### src/rtl/fwd_hazard_ctrl.sv
// Forwarding-select and load-use hazard controller for a five-stage MIPS pipeline.
// Shadows the ID/EX, EX/MEM and MEM/WB register-usage fields so that EX forwarding selects and PC/IF/ID stall controls can be produced locally.
module fwd_hazard_ctrl #(
    parameter int CNT_W = 16
) (
    input  logic             clk,
    input  logic             reset,
    input  logic             id_valid,
    input  logic [4:0]       id_rs,
    input  logic [4:0]       id_rt,
    input  logic             id_uses_rs,
    input  logic             id_uses_rt,
    input  logic [4:0]       id_dest,
    input  logic             id_regwrite,
    input  logic             id_memread,
    input  logic             flush,
    output logic [1:0]       fa,
    output logic [1:0]       fb,
    output logic             stall,
    output logic             idex_bubble,
    output logic [CNT_W-1:0] stall_count
);

    localparam logic [1:0] SEL_IDEX  = 2'b00;
    localparam logic [1:0] SEL_MEMWB = 2'b01;
    localparam logic [1:0] SEL_EXMEM = 2'b10;

    logic [4:0] ex_rs, ex_rt, ex_dest;
    logic       ex_regwrite, ex_memread;
    logic [4:0] mem_dest, wb_dest;
    logic       mem_regwrite, wb_regwrite;

    logic       hazard;
    logic [1:0] fa_next, fb_next;

    // The EX/MEM producer is checked first because it holds the newest value of the register.
    function automatic logic [1:0] fwd_sel(
        input logic [4:0] src,
        input logic       uses,
        input logic [4:0] exd,
        input logic       exw,
        input logic [4:0] memd,
        input logic       memw
    );
        if (uses && exw && (exd != 5'd0) && (exd == src))
            return SEL_EXMEM;
        else if (uses && memw && (memd != 5'd0) && (memd == src))
            return SEL_MEMWB;
        else
            return SEL_IDEX;
    endfunction

    assign hazard = ex_memread & ex_regwrite & (ex_dest != 5'd0) & id_valid &
                    ((id_uses_rs & (ex_dest == id_rs)) | (id_uses_rt & (ex_dest == id_rt)));

    // A squashed instruction is discarded anyway, so it must never hold the front end.
    assign stall       = hazard & ~flush;
    assign idex_bubble = stall | flush | ~id_valid;

    assign fa_next = fwd_sel(id_rs, id_uses_rs, ex_dest, ex_regwrite, mem_dest, mem_regwrite);
    assign fb_next = fwd_sel(id_rt, id_uses_rt, ex_dest, ex_regwrite, mem_dest, mem_regwrite);

    // NOTE: sequential state uses non-blocking assignments so every register samples pre-edge values.
    always_ff @(posedge clk) begin
        if (reset) begin
            ex_rs        <= '0;
            ex_rt        <= '0;
            ex_dest      <= '0;
            ex_regwrite  <= 1'b0;
            ex_memread   <= 1'b0;
            mem_dest     <= '0;
            mem_regwrite <= 1'b0;
            wb_dest      <= '0;
            wb_regwrite  <= 1'b0;
            fa           <= SEL_IDEX;
            fb           <= SEL_IDEX;
            stall_count  <= '0;
        end else begin
            wb_dest      <= mem_dest;
            wb_regwrite  <= mem_regwrite;
            mem_dest     <= ex_dest;
            mem_regwrite <= ex_regwrite;

            if (idex_bubble) begin
                ex_rs       <= '0;
                ex_rt       <= '0;
                ex_dest     <= '0;
                ex_regwrite <= 1'b0;
                ex_memread  <= 1'b0;
                fa          <= SEL_IDEX;
                fb          <= SEL_IDEX;
            end else begin
                ex_rs       <= id_rs;
                ex_rt       <= id_rt;
                ex_dest     <= id_dest;
                ex_regwrite <= id_regwrite;
                ex_memread  <= id_memread;
                fa          <= fa_next;
                fb          <= fb_next;
            end

            if (stall && (stall_count != {CNT_W{1'b1}}))
                stall_count <= stall_count + CNT_W'(1);
        end
    end

endmodule

### config.mk
export PLATFORM = asap7
export DESIGN_NAME = fwd_hazard_ctrl
export DESIGN_NICKNAME = d
export VERILOG_FILES = /design/src/rtl/fwd_hazard_ctrl.sv
export SDC_FILE = /design/constraint.sdc
export NUM_CORES = 1
export LEC_CHECK = 0
export ABC_CLOCK_PERIOD_IN_PS = 337
export BUFFER_PORTS_ARGS = -buffer_cell BUFx2_ASAP7_75t_R
export CAP_MARGIN = 15
export CORE_ASPECT_RATIO = 0.6
export CORE_UTILIZATION = 45
export CORNER = BC
export DETAILED_ROUTE_END_ITERATION = 12
export GPL_TIMING_DRIVEN = 0
export PLACE_DENSITY = 0.69
export SYNTH_ARGS = -nofsm -noshare
export SYNTH_HDL_FRONTEND = slang
export SYNTH_SLANG_ARGS = --single-unit
### constraint.sdc
# times in ps, capacitances in fF
create_clock -name clk -period 337 [get_ports clk]
set_clock_uncertainty 10 [all_clocks]
set_input_delay 67.4 -clock clk [delete_from_list [all_inputs] [get_ports clk]]
set_output_delay 67.4 -clock clk [all_outputs]
set_load 5 [all_outputs]
# Yosys cells after proc, flatten, opt, wreduce, memory -nomap -nowiden
# Index checks and enable logic that the tools add are counted.
# op_classes
add_sub_neg,1
muxes,4
reduce_logical,18
bitwise,12
eq_ne,5
# op_table
operator,count
== test 5 bit,4
"adder 16 x 1 -> 16 bit, second input constant",1
"!= test 16 bit, second input constant",1
logical AND 1 bit,13
nonzero test 5 bit,2
AND 1 bit,7
OR reduction 3 bit,2
two-way mux 2 bit,2
bitwise OR 1 bit,3
two-way mux 1 bit,2
inverter 1 bit,2
OR reduction 2 bit,1
# word_totals
reg_bits,33
out_inout_bits,22
elab_cells,50

# Depth between registers and ports, before layout
# Gate-level depths: netlist of the first run.
# depth
word_depth,8
depth_mapped,8
ltp_nobuf,6

# Worst setup path after synthesis of the first run
# No wires, ideal clock.
# synth_path
kind,input port to output port
startpoint,input port id_rs[2]
endpoint,output port idex_bubble
slack_ps,54.3
path_stages,6
arrival_time_ps,205.3
required_time_ps,259.6
cell_sequence,XOR2x1 > AND5x1 > OA211x2 > NOR2x1 > NOR3x1 > OR2x2
# synth_between
elab_chain_len,7
# synth_rtl
element,line_no,rtl
start: declaration,9,"input logic [4:0] id_rs,"
== test 5 bit,54,((id_uses_rs & (ex_dest == id_rs)) | (id_uses_rt & (ex_dest == id_rt)));
AND 1 bit,54,
bitwise OR 1 bit,54,
AND 1 bit,53,assign hazard = ex_memread & ex_regwrite & (ex_dest != 5'd0) & id_valid &
AND 1 bit,57,assign stall = hazard & ~flush;
net stall,19,"output logic stall,"
bitwise OR 1 bit (2 in a row),58,assign idex_bubble = stall | flush | ~id_valid;
end: declaration,20,"output logic idex_bubble,"
# The timed path passes the listed nets, and every way through them passes these cells.

# Final worst setup path of the first run
# layout_path
startpoint,register ex_dest[2]
endpoint,output port idex_bubble
# layout_between
elab_chain_len,7
elab_cells_between_ends,12
# layout_rtl
element,line_no,rtl
start: declaration,28,"logic [4:0] ex_rs, ex_rt, ex_dest;"
start signal: assignment,95,ex_dest <= id_dest;
== test 5 bit / nonzero test 5 bit (equally long branches),"54, 53",
AND 1 bit (on tied branches),"54, 53",
bitwise OR 1 bit / AND 1 bit (equally long branches),"54, 53",
AND 1 bit (*),53,
AND 1 bit (*),57,
bitwise OR 1 bit (*) (2 in a row),58,
# Mark *: on every way between the ends. The rest lies on a longest branch, timed or not.

==> run_results.csv, run 1 <==
group,metric,value,unit
final_layout,fillers,296,
routing,drcViolationCount,0,
timing,slew_viol_final,0,
worst_setup_path,critPathArrivalTime,246,ps
clock_network,tritoncts,"built",
worst_setup_path,rrSetupSlack,93,ps
flow_run,cap_violations,0,
placed_design,portBuffers,43,
routing,vias,1777,
status,status,"finished clean",
power_and_ir_drop,combPwrFrac,0.090,
floorplan,top_level_ports,45,
power_and_ir_drop,powerDensity,9760,nW/um^2
clock_network,root_buffer,"BUFx2",
synthesis,netlist-cell-type-count,32,
clock_network,cts.clk_slew.worst_paths,27,ps
routing,viasPerCell,6.32,
timing,setup_violations,0,
power_and_ir_drop,ir_worst_vdd,4.74,mV
synthesis,ys_async_sr_fraction,0,
routing,wl_per_cell,1.70,um
clock_network,cts_setup_buffers,0,
routing,drt_iter0_drc,48,
synthesis,yosysSeqAreaShare,0.381,
power_and_ir_drop,p_seq_frac,0.502,
floorplan,dieArea,91.0,sq um
placed_design,dp_hpwl,383,um
clock_network,cts_hold_buf,0,
synthesis,synthCells,188,
timing,tns,0,ps
timing,fin_crit_sh,0.960,
final_layout,diodes,0,
timing,fmax,3.09,GHz
routing,routed_wl,478,um
global_route,grt_max_degree,13,
power_and_ir_drop,clock_power_share,0.408,
global_route,grt_remaining_overflow,0,
timing,hold_viol_final,0,
synthesis,ys_warn_count,1,
floorplan,num_rows,21,
routing,dr.pass1.iters,4,
synthesis,synth_ff_type,"DFFHQNx1",
synthesis,synth_seq_cells,33,
routing,ant_nets,0,
synthesis,synth_top_area_cell,"DFFHQNx1",
global_route,grtUsageTotal,0.0672,
worst_setup_path,startpoint_type,"register",
final_layout,syn_to_final_growth,21.1,%
floorplan,core,54.5,sq um
final_layout,drive_gt1_frac,0.431,
power_and_ir_drop,power,0.298,mW
min_path,hold_path_depth,2,
worst_setup_path,crit_type,"register to primary output",
timing,slew-limit-headroom,0.863,
clock_network,clock_sinks,33,
min_path,hp-class,"input port to register",
clock_network,cts_buffers,5,
final_layout,nets,261,
floorplan,fp.dieW,11.7,um
placed_design,place_congestion,0.572,
clock_network,cts_max_path_buffers,2,
synthesis,yosys.area.top_type_share,0.381,
timing,tightest_slew,43.9,ps
power_and_ir_drop,p_sw_frac,0.240,
worst_setup_path,endpoint_kind,"primary output",
power_and_ir_drop,p_int,0.227,mW
worst_setup_path,rr_worst_depth,8,
global_route,grt_pass1_wl,772,um
synthesis,synth_area_leaders,"DFFHQNx1 38%, XOR2x2 7.6%, NOR2x1 5.5%",
clock_network,post_cts_resized,0,
power_and_ir_drop,switchingPower,0.0717,mW
clock_network,htreeDepth,2,
floorplan,initial_core_util,0.463,
power_and_ir_drop,leakage,19.1,nW
timing,period_minus_slack,324,ps
worst_setup_path,cp.required,260,ps
clock_network,clkLatencyLatePin,39,ps
synthesis,synth_area,25.2,sq um
worst_setup_path,crit_fanout,4,
floorplan,die_h,7.80,um
global_route,grt_pass1_vias,1681,
synthesis,syn-num-nets,211,
synthesis,synth.avg_cell_area,0.134,sq um
timing,rsz0062_at_grt,"no",
-- final timing paths --
check,start,end
worst max-delay path,ex_dest[2]$_SDFF_PP0_,idex_bubble
worst min-delay path,id_dest[3],ex_dest[3]$_SDFF_PP0_
worst max register to register,ex_dest[3]$_SDFF_PP0_,stall_count[6]$_SDFFE_PP0P_
worst min register to register,stall_count[15]$_SDFFE_PP0P_,stall_count[15]$_SDFFE_PP0P_
-- cells by family (layout without fill, tap and decap cells) --
family,count (synthesis),count (layout),share of synthesized area
simple gates,84,84,0.318
buf+inv,32,83,0.0768
flops,33,33,0.381
compound gates,24,24,0.127
xor+xnor,15,15,0.0971
-- cell usage in the layout, fill, tap and decap left out, types with 2 or more instances in the layout --
cell type	netlist	routed
BUFx2	4	52
DFFHQNx1	33	33
INVx1	25	25
NOR2x1	16	16
AND4x1	13	13
XOR2x2	12	12
AND2x2	12	12
OR2x2	9	9
NAND2x1	8	8
AOI211x1	7	7
AND3x1	7	7
AND5x1	6	6
OA211x2	5	5
OR4x1	4	4
OR3x1	3	3
AO21x1	3	3
AOI22x1	2	2
XOR2x1	2	2
AOI21x1	2	2
BUFx6f	2	2
AO21x2	2	2
-- stage by stage --
| stage | utilization | hold slack [ps] | setup WS [ps] | area [sq um] | instances |
|---|---|---|---|---|---|
| after floorplan | - | 27.3 | 54.3 | 25.2 | 188 |
| after global placement | 0.543 | 28.4 | 31.8 | 29.6 | 273 |
| after detailed placement | 0.543 | 29.0 | 32.4 | 29.6 | 273 |
| after CTS | 0.561 | 27.6 | 14.9 | 30.6 | 281 |
| after global routing | 0.561 | 25.1 | 6.23 | 30.6 | 281 |
| final | 0.561 | 27.8 | 13.4 | 30.6 | 281 |
-- cell usage after synthesis (2+ instances only) --
| library cell | n |
|---|---|
| AND2x2 | 12 |
| AND3x1 | 7 |
| AND4x1 | 13 |
| AND5x1 | 6 |
| AO21x1 | 3 |
| AO21x2 | 2 |
| AOI211x1 | 7 |
| AOI21x1 | 2 |
| AOI22x1 | 2 |
| BUFx2 | 4 |
| BUFx6f | 2 |
| DFFHQNx1 | 33 |
| INVx1 | 25 |
| NAND2x1 | 8 |
| NOR2x1 | 16 |
| OA211x2 | 5 |
| OR2x2 | 9 |
| OR3x1 | 3 |
| OR4x1 | 4 |
| XOR2x1 | 2 |
| XOR2x2 | 12 |
-- routing by layer --
metal  GRT usage  vias up  wire [um]
M6             0        0          0
M4        0.0315       29         44
M1             -      737          -
M7             0        -          0
M5        0.0242        0         25
M3         0.108       95        181
M2         0.169      916        227
-- critical path, cell delays in order, from the launching register on --
cell and delay (ps):
DFFHQNx1 55, XOR2x1 23, AND5x1 18, OA211x2 32, NOR2x1 18, NOR3x1 19, OR2x2 20, BUFx2 19
-- sequential cells by signal (all words and copies together) (netlist names) --
name / flops
mem_dest: 5
mem_regwrite: 1
ex_memread: 1
ex_regwrite: 1
fb: 2
stall_count: 16
fa: 2
ex_dest: 5
-- power by group through the flow --
stage	Clock, mW	Sequential [mW]	Combinational (mW)
6_report	0.122	0.150	0.0268
5_1_grt	0.127	0.150	0.0279
4_1_cts	0.123	0.150	0.0268
3_5_place_dp	0	0.156	0.0268
3_3_place_gp	0	0.156	0.0266
2_1_floorplan	0	0.156	0.0177
-- cell type report --
type | instances | area, sq um | share of cell area
Buffer | 7 | 0.846 | 0.0277
Clock buffer | 6 | 0.802 | 0.0262
Clock inverter | 2 | 0.175 | 0.00572
Inverter | 25 | 1.09 | 0.0358
Multi-Input combinational cell | 123 | 13.7 | 0.447
Sequential cell | 33 | 9.62 | 0.315
Tap cell | 42 | 1.22 | 0.0401
Timing Repair Buffer | 43 | 3.13 | 0.103
No activity file was read; power rests on OpenSTA's default activity.
==> run 2, diff against run 1 <==
--- a/config.mk
+++ b/config.mk
@@ -11,9 +11,11 @@
 export CORE_ASPECT_RATIO = 0.6
 export CORE_UTILIZATION = 45
 export CORNER = BC
+export CTS_BUF_LIST = BUFx2_ASAP7_75t_R
 export DETAILED_ROUTE_END_ITERATION = 12
 export GPL_TIMING_DRIVEN = 0
 export PLACE_DENSITY = 0.69
+export RECOVER_POWER = 25
 export SYNTH_ARGS = -nofsm -noshare
 export SYNTH_HDL_FRONTEND = slang
 export SYNTH_SLANG_ARGS = --single-unit
==> constraint.sdc (replaced) <==
# times in ps, capacitances in fF
create_clock -name clk -period 337 [get_ports clk]
set_clock_uncertainty 10 [all_clocks]
set_input_delay 33.7 -clock clk [delete_from_list [all_inputs] [get_ports clk]]
set_output_delay 33.7 -clock clk [all_outputs]
set_load 5 [all_outputs]
==> run 2 against run 1 <==
Compared with the run above:
- setup slack better by 34 ps
- core utilization is 0.29 points higher
- count of clock-buffer cells in the layout is 1 lower
- sequential power hardly changed
- final area is 0.52% higher
- routed wire length is 1.0% higher
- fmax is 12% higher
==> run_results.csv, run 2 (synthesized netlist as in run 1, its figures left out) <==
group,metric,value,unit
status,status,"finished clean",
placed_design,placed_area,29.6,sq um
timing,hold_viol_final,0,
routing,dr.pass1.iters,2,
routing,wirelength_m2,231,um
timing,rsz0062_at_grt,"no",
power_and_ir_drop,combPwrFrac,0.109,
final_layout,diodes,0,
placed_design,place_congestion,0.572,
power_and_ir_drop,ir_worst_vdd,3.07,mV
min_path,hold_path_depth,3,
routing,wl_per_cell,1.68,um
floorplan,dieArea,91.0,sq um
final_layout,final_cell_mix,"59 x BUFx2, 33 x DFFHQNx1, 25 x INVx1",
final_layout,nets,268,
clock_network,cts_max_path_buffers,2,
routing,ant_nets,0,
routing,routed_wl,483,um
final_layout,largest_reg_flops,16,
global_route,grt_pass1_vias,1710,
timing,fmax,3.45,GHz
routing,drcViolationCount,0,
clock_network,htreeDepth,2,
worst_setup_path,worstReg2RegEnd,"stall_count[6]$_SDFFE_PP0P_",
clock_network,tritoncts,"built",
power_and_ir_drop,p_int,0.191,mW
global_route,grt_pass1_wl,782,um
worst_setup_path,endpoint_kind,"primary output",
floorplan,num_rows,21,
timing,fin_ws,47.2,ps
clock_network,cts.clk_slew.worst_paths,27,ps
timing,tightest_slew,43.6,ps
floorplan,core,54.5,sq um
clock_network,root_buffer,"BUFx2",
worst_setup_path,cp.required,293,ps
power_and_ir_drop,leakage,19.0,nW
floorplan,fp.dieW,11.7,um
global_route,grtUsageTotal,0.0677,
worst_setup_path,startpoint,"ex_dest[2]$_SDFF_PP0_",
clock_network,cts_buffers,5,
floorplan,initial_core_util,0.463,
routing,viasPerCell,6.32,
min_path,hp-class,"input port to register",
global_route,grt_remaining_overflow,0,
routing,wl_m3,185,um
worst_setup_path,rr_worst_depth,8,
placed_design,pre_cts_ws,95.1,ps
clock_network,post_cts_resized,0,
routing,drt_iter0_drc,43,
final_layout,drive_gt1_frac,0.447,
routing,vias,1821,
timing,period_minus_slack,290,ps
global_route,grt_max_degree,13,
worst_setup_path,crit_fanout,4,
final_layout,final_util,0.564,
placed_design,dp.cells,273,
placed_design,portBuffers,43,
flow_run,cap_violations,0,
routing,wl_m4,41,um
power_and_ir_drop,powerDensity,8540,nW/um^2
power_and_ir_drop,p_seq_frac,0.571,
timing,tns,0,ps
power_and_ir_drop,p_sw_frac,0.274,
clock_network,clkLatencyLatePin,39,ps
timing,slew_viol_final,0,
final_layout,regMostFlops,"stall_count",
timing,fin_crit_sh,0.860,
timing,setup_violations,0,
final_layout,final_cells,288,
floorplan,die_h,7.80,um
worst_setup_path,startpoint_type,"register",
worst_setup_path,rrSetupSlack,93,ps
clock_network,clock_sinks,33,
final_layout,final_common_cell,"BUFx2",
clock_network,cts_setup_buffers,0,
timing,slew-limit-headroom,0.864,
final_layout,syn_to_final_growth,21.8,%
floorplan,top_level_ports,45,
placed_design,dp_hpwl,383,um
worst_setup_path,r2r-start,"ex_dest[4]$_SDFF_PP0_",
worst_setup_path,crit_end,"idex_bubble",
worst_setup_path,crit_type,"register to primary output",
final_layout,stdcell_area,30.7,sq um
worst_setup_path,critPathArrivalTime,246,ps
power_and_ir_drop,switchingPower,0.0719,mW
power_and_ir_drop,clock_power_share,0.320,
timing,fin_hold_ws,5.94,ps
power_and_ir_drop,power,0.263,mW
final_layout,reg.largest.list,"stall_count (16), ex_dest (5), mem_dest (5)",
run 2: changes by cell type in the layout (fill, tap and decap cells not counted), sizes merged:
cell / before / now
BUF: 56 / 62
INV: 27 / 28
run 2: worst min-delay path by stage:
stage	from	endpoint	slack (ps)
after floorplan	id_dest[0]	ex_dest[0]$_SDFF_PP0_	27
after global placement	stall_count[15]$_SDFFE_PP0P_	stall_count[15]$_SDFFE_PP0P_	28
after detailed placement	stall_count[15]$_SDFFE_PP0P_	stall_count[15]$_SDFFE_PP0P_	29
after CTS	id_uses_rt	fb[0]$_SDFF_PP0_	5
after global routing	id_dest[2]	ex_dest[2]$_SDFF_PP0_	4
final	id_dest[4]	ex_dest[4]$_SDFF_PP0_	6
run 2: layer usage:
layer,up-vias,part of all wire,global-route usage
M7,-,0,0
M6,0,0,0
M5,0,0.052,0.0242
M4,29,0.085,0.0302
M3,95,0.38,0.109
M2,946,0.48,0.171
M1,751,-,-
run 2: layout make-up:
class | count | area [sq um]
inverter | 25 | 1.09
clock buffer | 5 | 0.365
sequential | 33 | 9.62
tap | 42 | 1.22
multi-input combinational | 123 | 13.7
fill | 299 | 23.8
timing repair buffer | 50 | 3.65
buffer | 7 | 0.846
clock inverter | 3 | 0.262
run 2: timing repair:
action / in CTS / in global routing
hold endpoints to repair: 7 / 0
hold buffers: 7 / 0
setup endpoints to repair: 0 / 0
run 2: worst max-delay path, cell delays in order (launching register included):
cell and delay [ps]:
DFFHQNx1 55, XOR2x1 23, AND5x1 18, OA211x2 32
NOR2x1 18, NOR3x1 20, OR2x2 20, BUFx2 19
run 2: power by group through the flow:
stage,registers [mW],clock network [mW],logic (mW)
2_1_floorplan,0.156,0,0.0177
3_3_place_gp,0.156,0,0.0266
3_5_place_dp,0.156,0,0.0268
4_1_cts,0.150,0.0855,0.0286
5_1_grt,0.150,0.0896,0.0298
6_report,0.150,0.0841,0.0285
==> run 3, diff against run 2 <==
--- a/config.mk
+++ b/config.mk
@@ -9,6 +9,7 @@
 export BUFFER_PORTS_ARGS = -buffer_cell BUFx2_ASAP7_75t_R
 export CAP_MARGIN = 15
 export CORE_ASPECT_RATIO = 0.6
+export CORE_MARGIN = 2
 export CORE_UTILIZATION = 45
 export CORNER = BC
 export CTS_BUF_LIST = BUFx2_ASAP7_75t_R
==> run 3 against run 2 <==
Compared with the run above:
- die area grew 47%
- sequential share of layout area grew 0.060 points
- setup slack gained 2.8 ps
- highest routed layer unchanged
- largest power group unchanged
- sequential power is essentially flat
- routed wire length grew 6.6%
==> run_results.csv, run 3 (synthesized netlist as in run 1, its figures left out) <==
group,metric,value,unit
floorplan,initial_core_util,0.486,
worst_setup_path,critical_path.cell_chain,"XOR2x1, AND5x1, OA211x2, NOR2x1, NOR3x1, OR2x2, BUFx2",
final_layout,syn_to_final_growth,21.5,%
final_layout,diodes,0,
final_layout,reg.largest.list,"stall_count (16), ex_dest (5), mem_dest (5)",
worst_setup_path,critical_path.top_delay_family,"simple AND/OR/NAND/NOR gates",
routing,wl_per_cell,1.80,um
power_and_ir_drop,powerDensity,8580,nW/um^2
final_layout,multi_input_area,13.7,sq um
routing,ant_nets,0,
floorplan,top_level_ports,45,
timing,hold_viol_final,0,
status,status,"finished clean",
flow_run,cap_violations,0,
global_route,grtUsageTotal,0.0475,
worst_setup_path,cpMaxStageDelayCell,"DFFHQNx1",
clock_network,tritoncts,"built",
final_layout,regMostFlops,"stall_count",
min_path,hp-class,"input port to register",
final_layout,largest_reg_flops,16,
clock_network,clkLatencyLatePin,39,ps
clock_network,cts_buffers,5,
worst_setup_path,critPathArrivalTime,243,ps
clock_network,cts.clk_slew.worst_paths,27,ps
timing,tightest_slew,43.3,ps
timing,period_minus_slack,287,ps
worst_setup_path,critical-path-max-stage-delay,54,ps
floorplan,num_rows,20,
final_layout,final_cell_mix,"59 x BUFx2, 33 x DFFHQNx1, 25 x INVx1",
global_route,grt_pass1_vias,1631,
floorplan,core,51.9,sq um
worst_setup_path,startpoint_type,"register",
final_layout,seqCellArea,9.62,sq um
routing,vias,1783,
clock_network,root_buffer,"BUFx2",
routing,drt_iter0_drc,24,
power_and_ir_drop,leakage,19.0,nW
clock_network,clock_sinks,33,
routing,dr.pass1.iters,2,
clock_network,htreeDepth,2,
global_route,grt.busiest_layer,"M2",
global_route,grt_remaining_overflow,0,
placed_design,portBuffers,43,
final_layout,final_cells,286,
timing,slew-limit-headroom,0.865,
timing,fin_crit_sh,0.852,
placed_design,dp.cells,271,
routing,drcViolationCount,0,
timing,slew_viol_final,0,
routing,routed_wl,515,um
timing,setup_violations,0,
placed_design,dp_hpwl,423,um
global_route,grt_pass1_wl,823,um
power_and_ir_drop,ir_worst_vdd,3.05,mV
global_route,use_m4,0.0229,
floorplan,die_h,9.80,um
clock_network,cts_max_path_buffers,2,
global_route,m3_usage,0.0680,
timing,tns,0,ps
worst_setup_path,endpoint_kind,"primary output",
global_route,grt_max_degree,13,
worst_setup_path,cp.required,293,ps
worst_setup_path,cp_num_buf_inv,1,
final_layout,nets,268,
routing,viasPerCell,6.23,
timing,fmax,3.48,GHz
global_route,grt_use_m2,0.125,
final_layout,drive_gt1_frac,0.447,
final_layout,final_common_cell,"BUFx2",
placed_design,place_congestion,0.590,
clock_network,post_cts_resized,0,
final_layout,fillers,285,
worst_setup_path,crit_fanout,4,
floorplan,dieArea,134,sq um
timing,rsz0062_at_grt,"no",
worst_setup_path,crit_type,"register to primary output",
floorplan,fp.dieW,13.7,um
run 3: cell counts in the layout (fill, tap and decap cells not counted):
No cell type changed its count.
run 3: per-stage QoR:
stage | utilization | power, mW | instance area (sq um) | hold slack (ps) | worst slack [ps]
2_1_floorplan | - | 0.173 | 25.2 | 26.7 | 103
3_3_place_gp | 0.569 | 0.183 | 29.5 | 28.9 | 93.4
3_5_place_dp | 0.569 | 0.183 | 29.5 | 28.8 | 94.1
4_1_cts | 0.591 | 0.265 | 30.7 | 4.30 | 49.3
5_1_grt | 0.591 | 0.271 | 30.7 | 3.02 | 40.6
6_report | 0.591 | 0.263 | 30.7 | 4.97 | 50.0
run 3: worst paths after layout:
| path | startpoint | cells after the start | to | slack [ps] |
|---|---|---|---|---|
| max | ex_dest[2]$_SDFF_PP0_ | 7 | idex_bubble | 50 |
| max reg2reg | ex_dest[4]$_SDFF_PP0_ | 8 | stall_count[6]$_SDFFE_PP0P_ | 92 |
| min reg2reg | ex_regwrite$_SDFF_PP0_ | 1 | mem_regwrite$_SDFF_PP0_ | 29 |
| min | id_uses_rt | 3 | fb[0]$_SDFF_PP0_ | 5 |
run 3: what timing repair did:
action                                 CTS  global route
setup endpoints to repair                0             0
setup buffers                            0             0
hold buffers                             7             0
endpoints found under the hold margin    7             0
run 3: area by class of cell:
cell class,count,area share
Clock buffer,5,0.0119
Timing Repair Buffer,50,0.119
Buffer,7,0.0276
Clock inverter,3,0.00856
Tap cell,40,0.0380
Multi-Input combinational cell,123,0.446
Sequential cell,33,0.314
Inverter,25,0.0356
run 3: layer usage:
layer / up-vias / routed length, um / share of wire
M1: 751 / - / -
M2: 896 / 246 / 0.48
M3: 104 / 187 / 0.36
M4: 32 / 54 / 0.10
M5: 0 / 26 / 0.050
M6: 0 / 0 / 0
M7: - / 0 / 0
run 3: tightest hold or removal path, stage by stage:
cell    delay (ps)
BUFx2           11
AND4x1          10
AND3x1          12
run 3: where the power goes:
group | internal (mW) | switching [mW] | total, mW
logic | 0.0164 | 0.0122 | 0.0287
registers | 0.148 | 0.00187 | 0.150
clock network | 0.0263 | 0.0585 | 0.0848
total | 0.191 | 0.0726 | 0.263
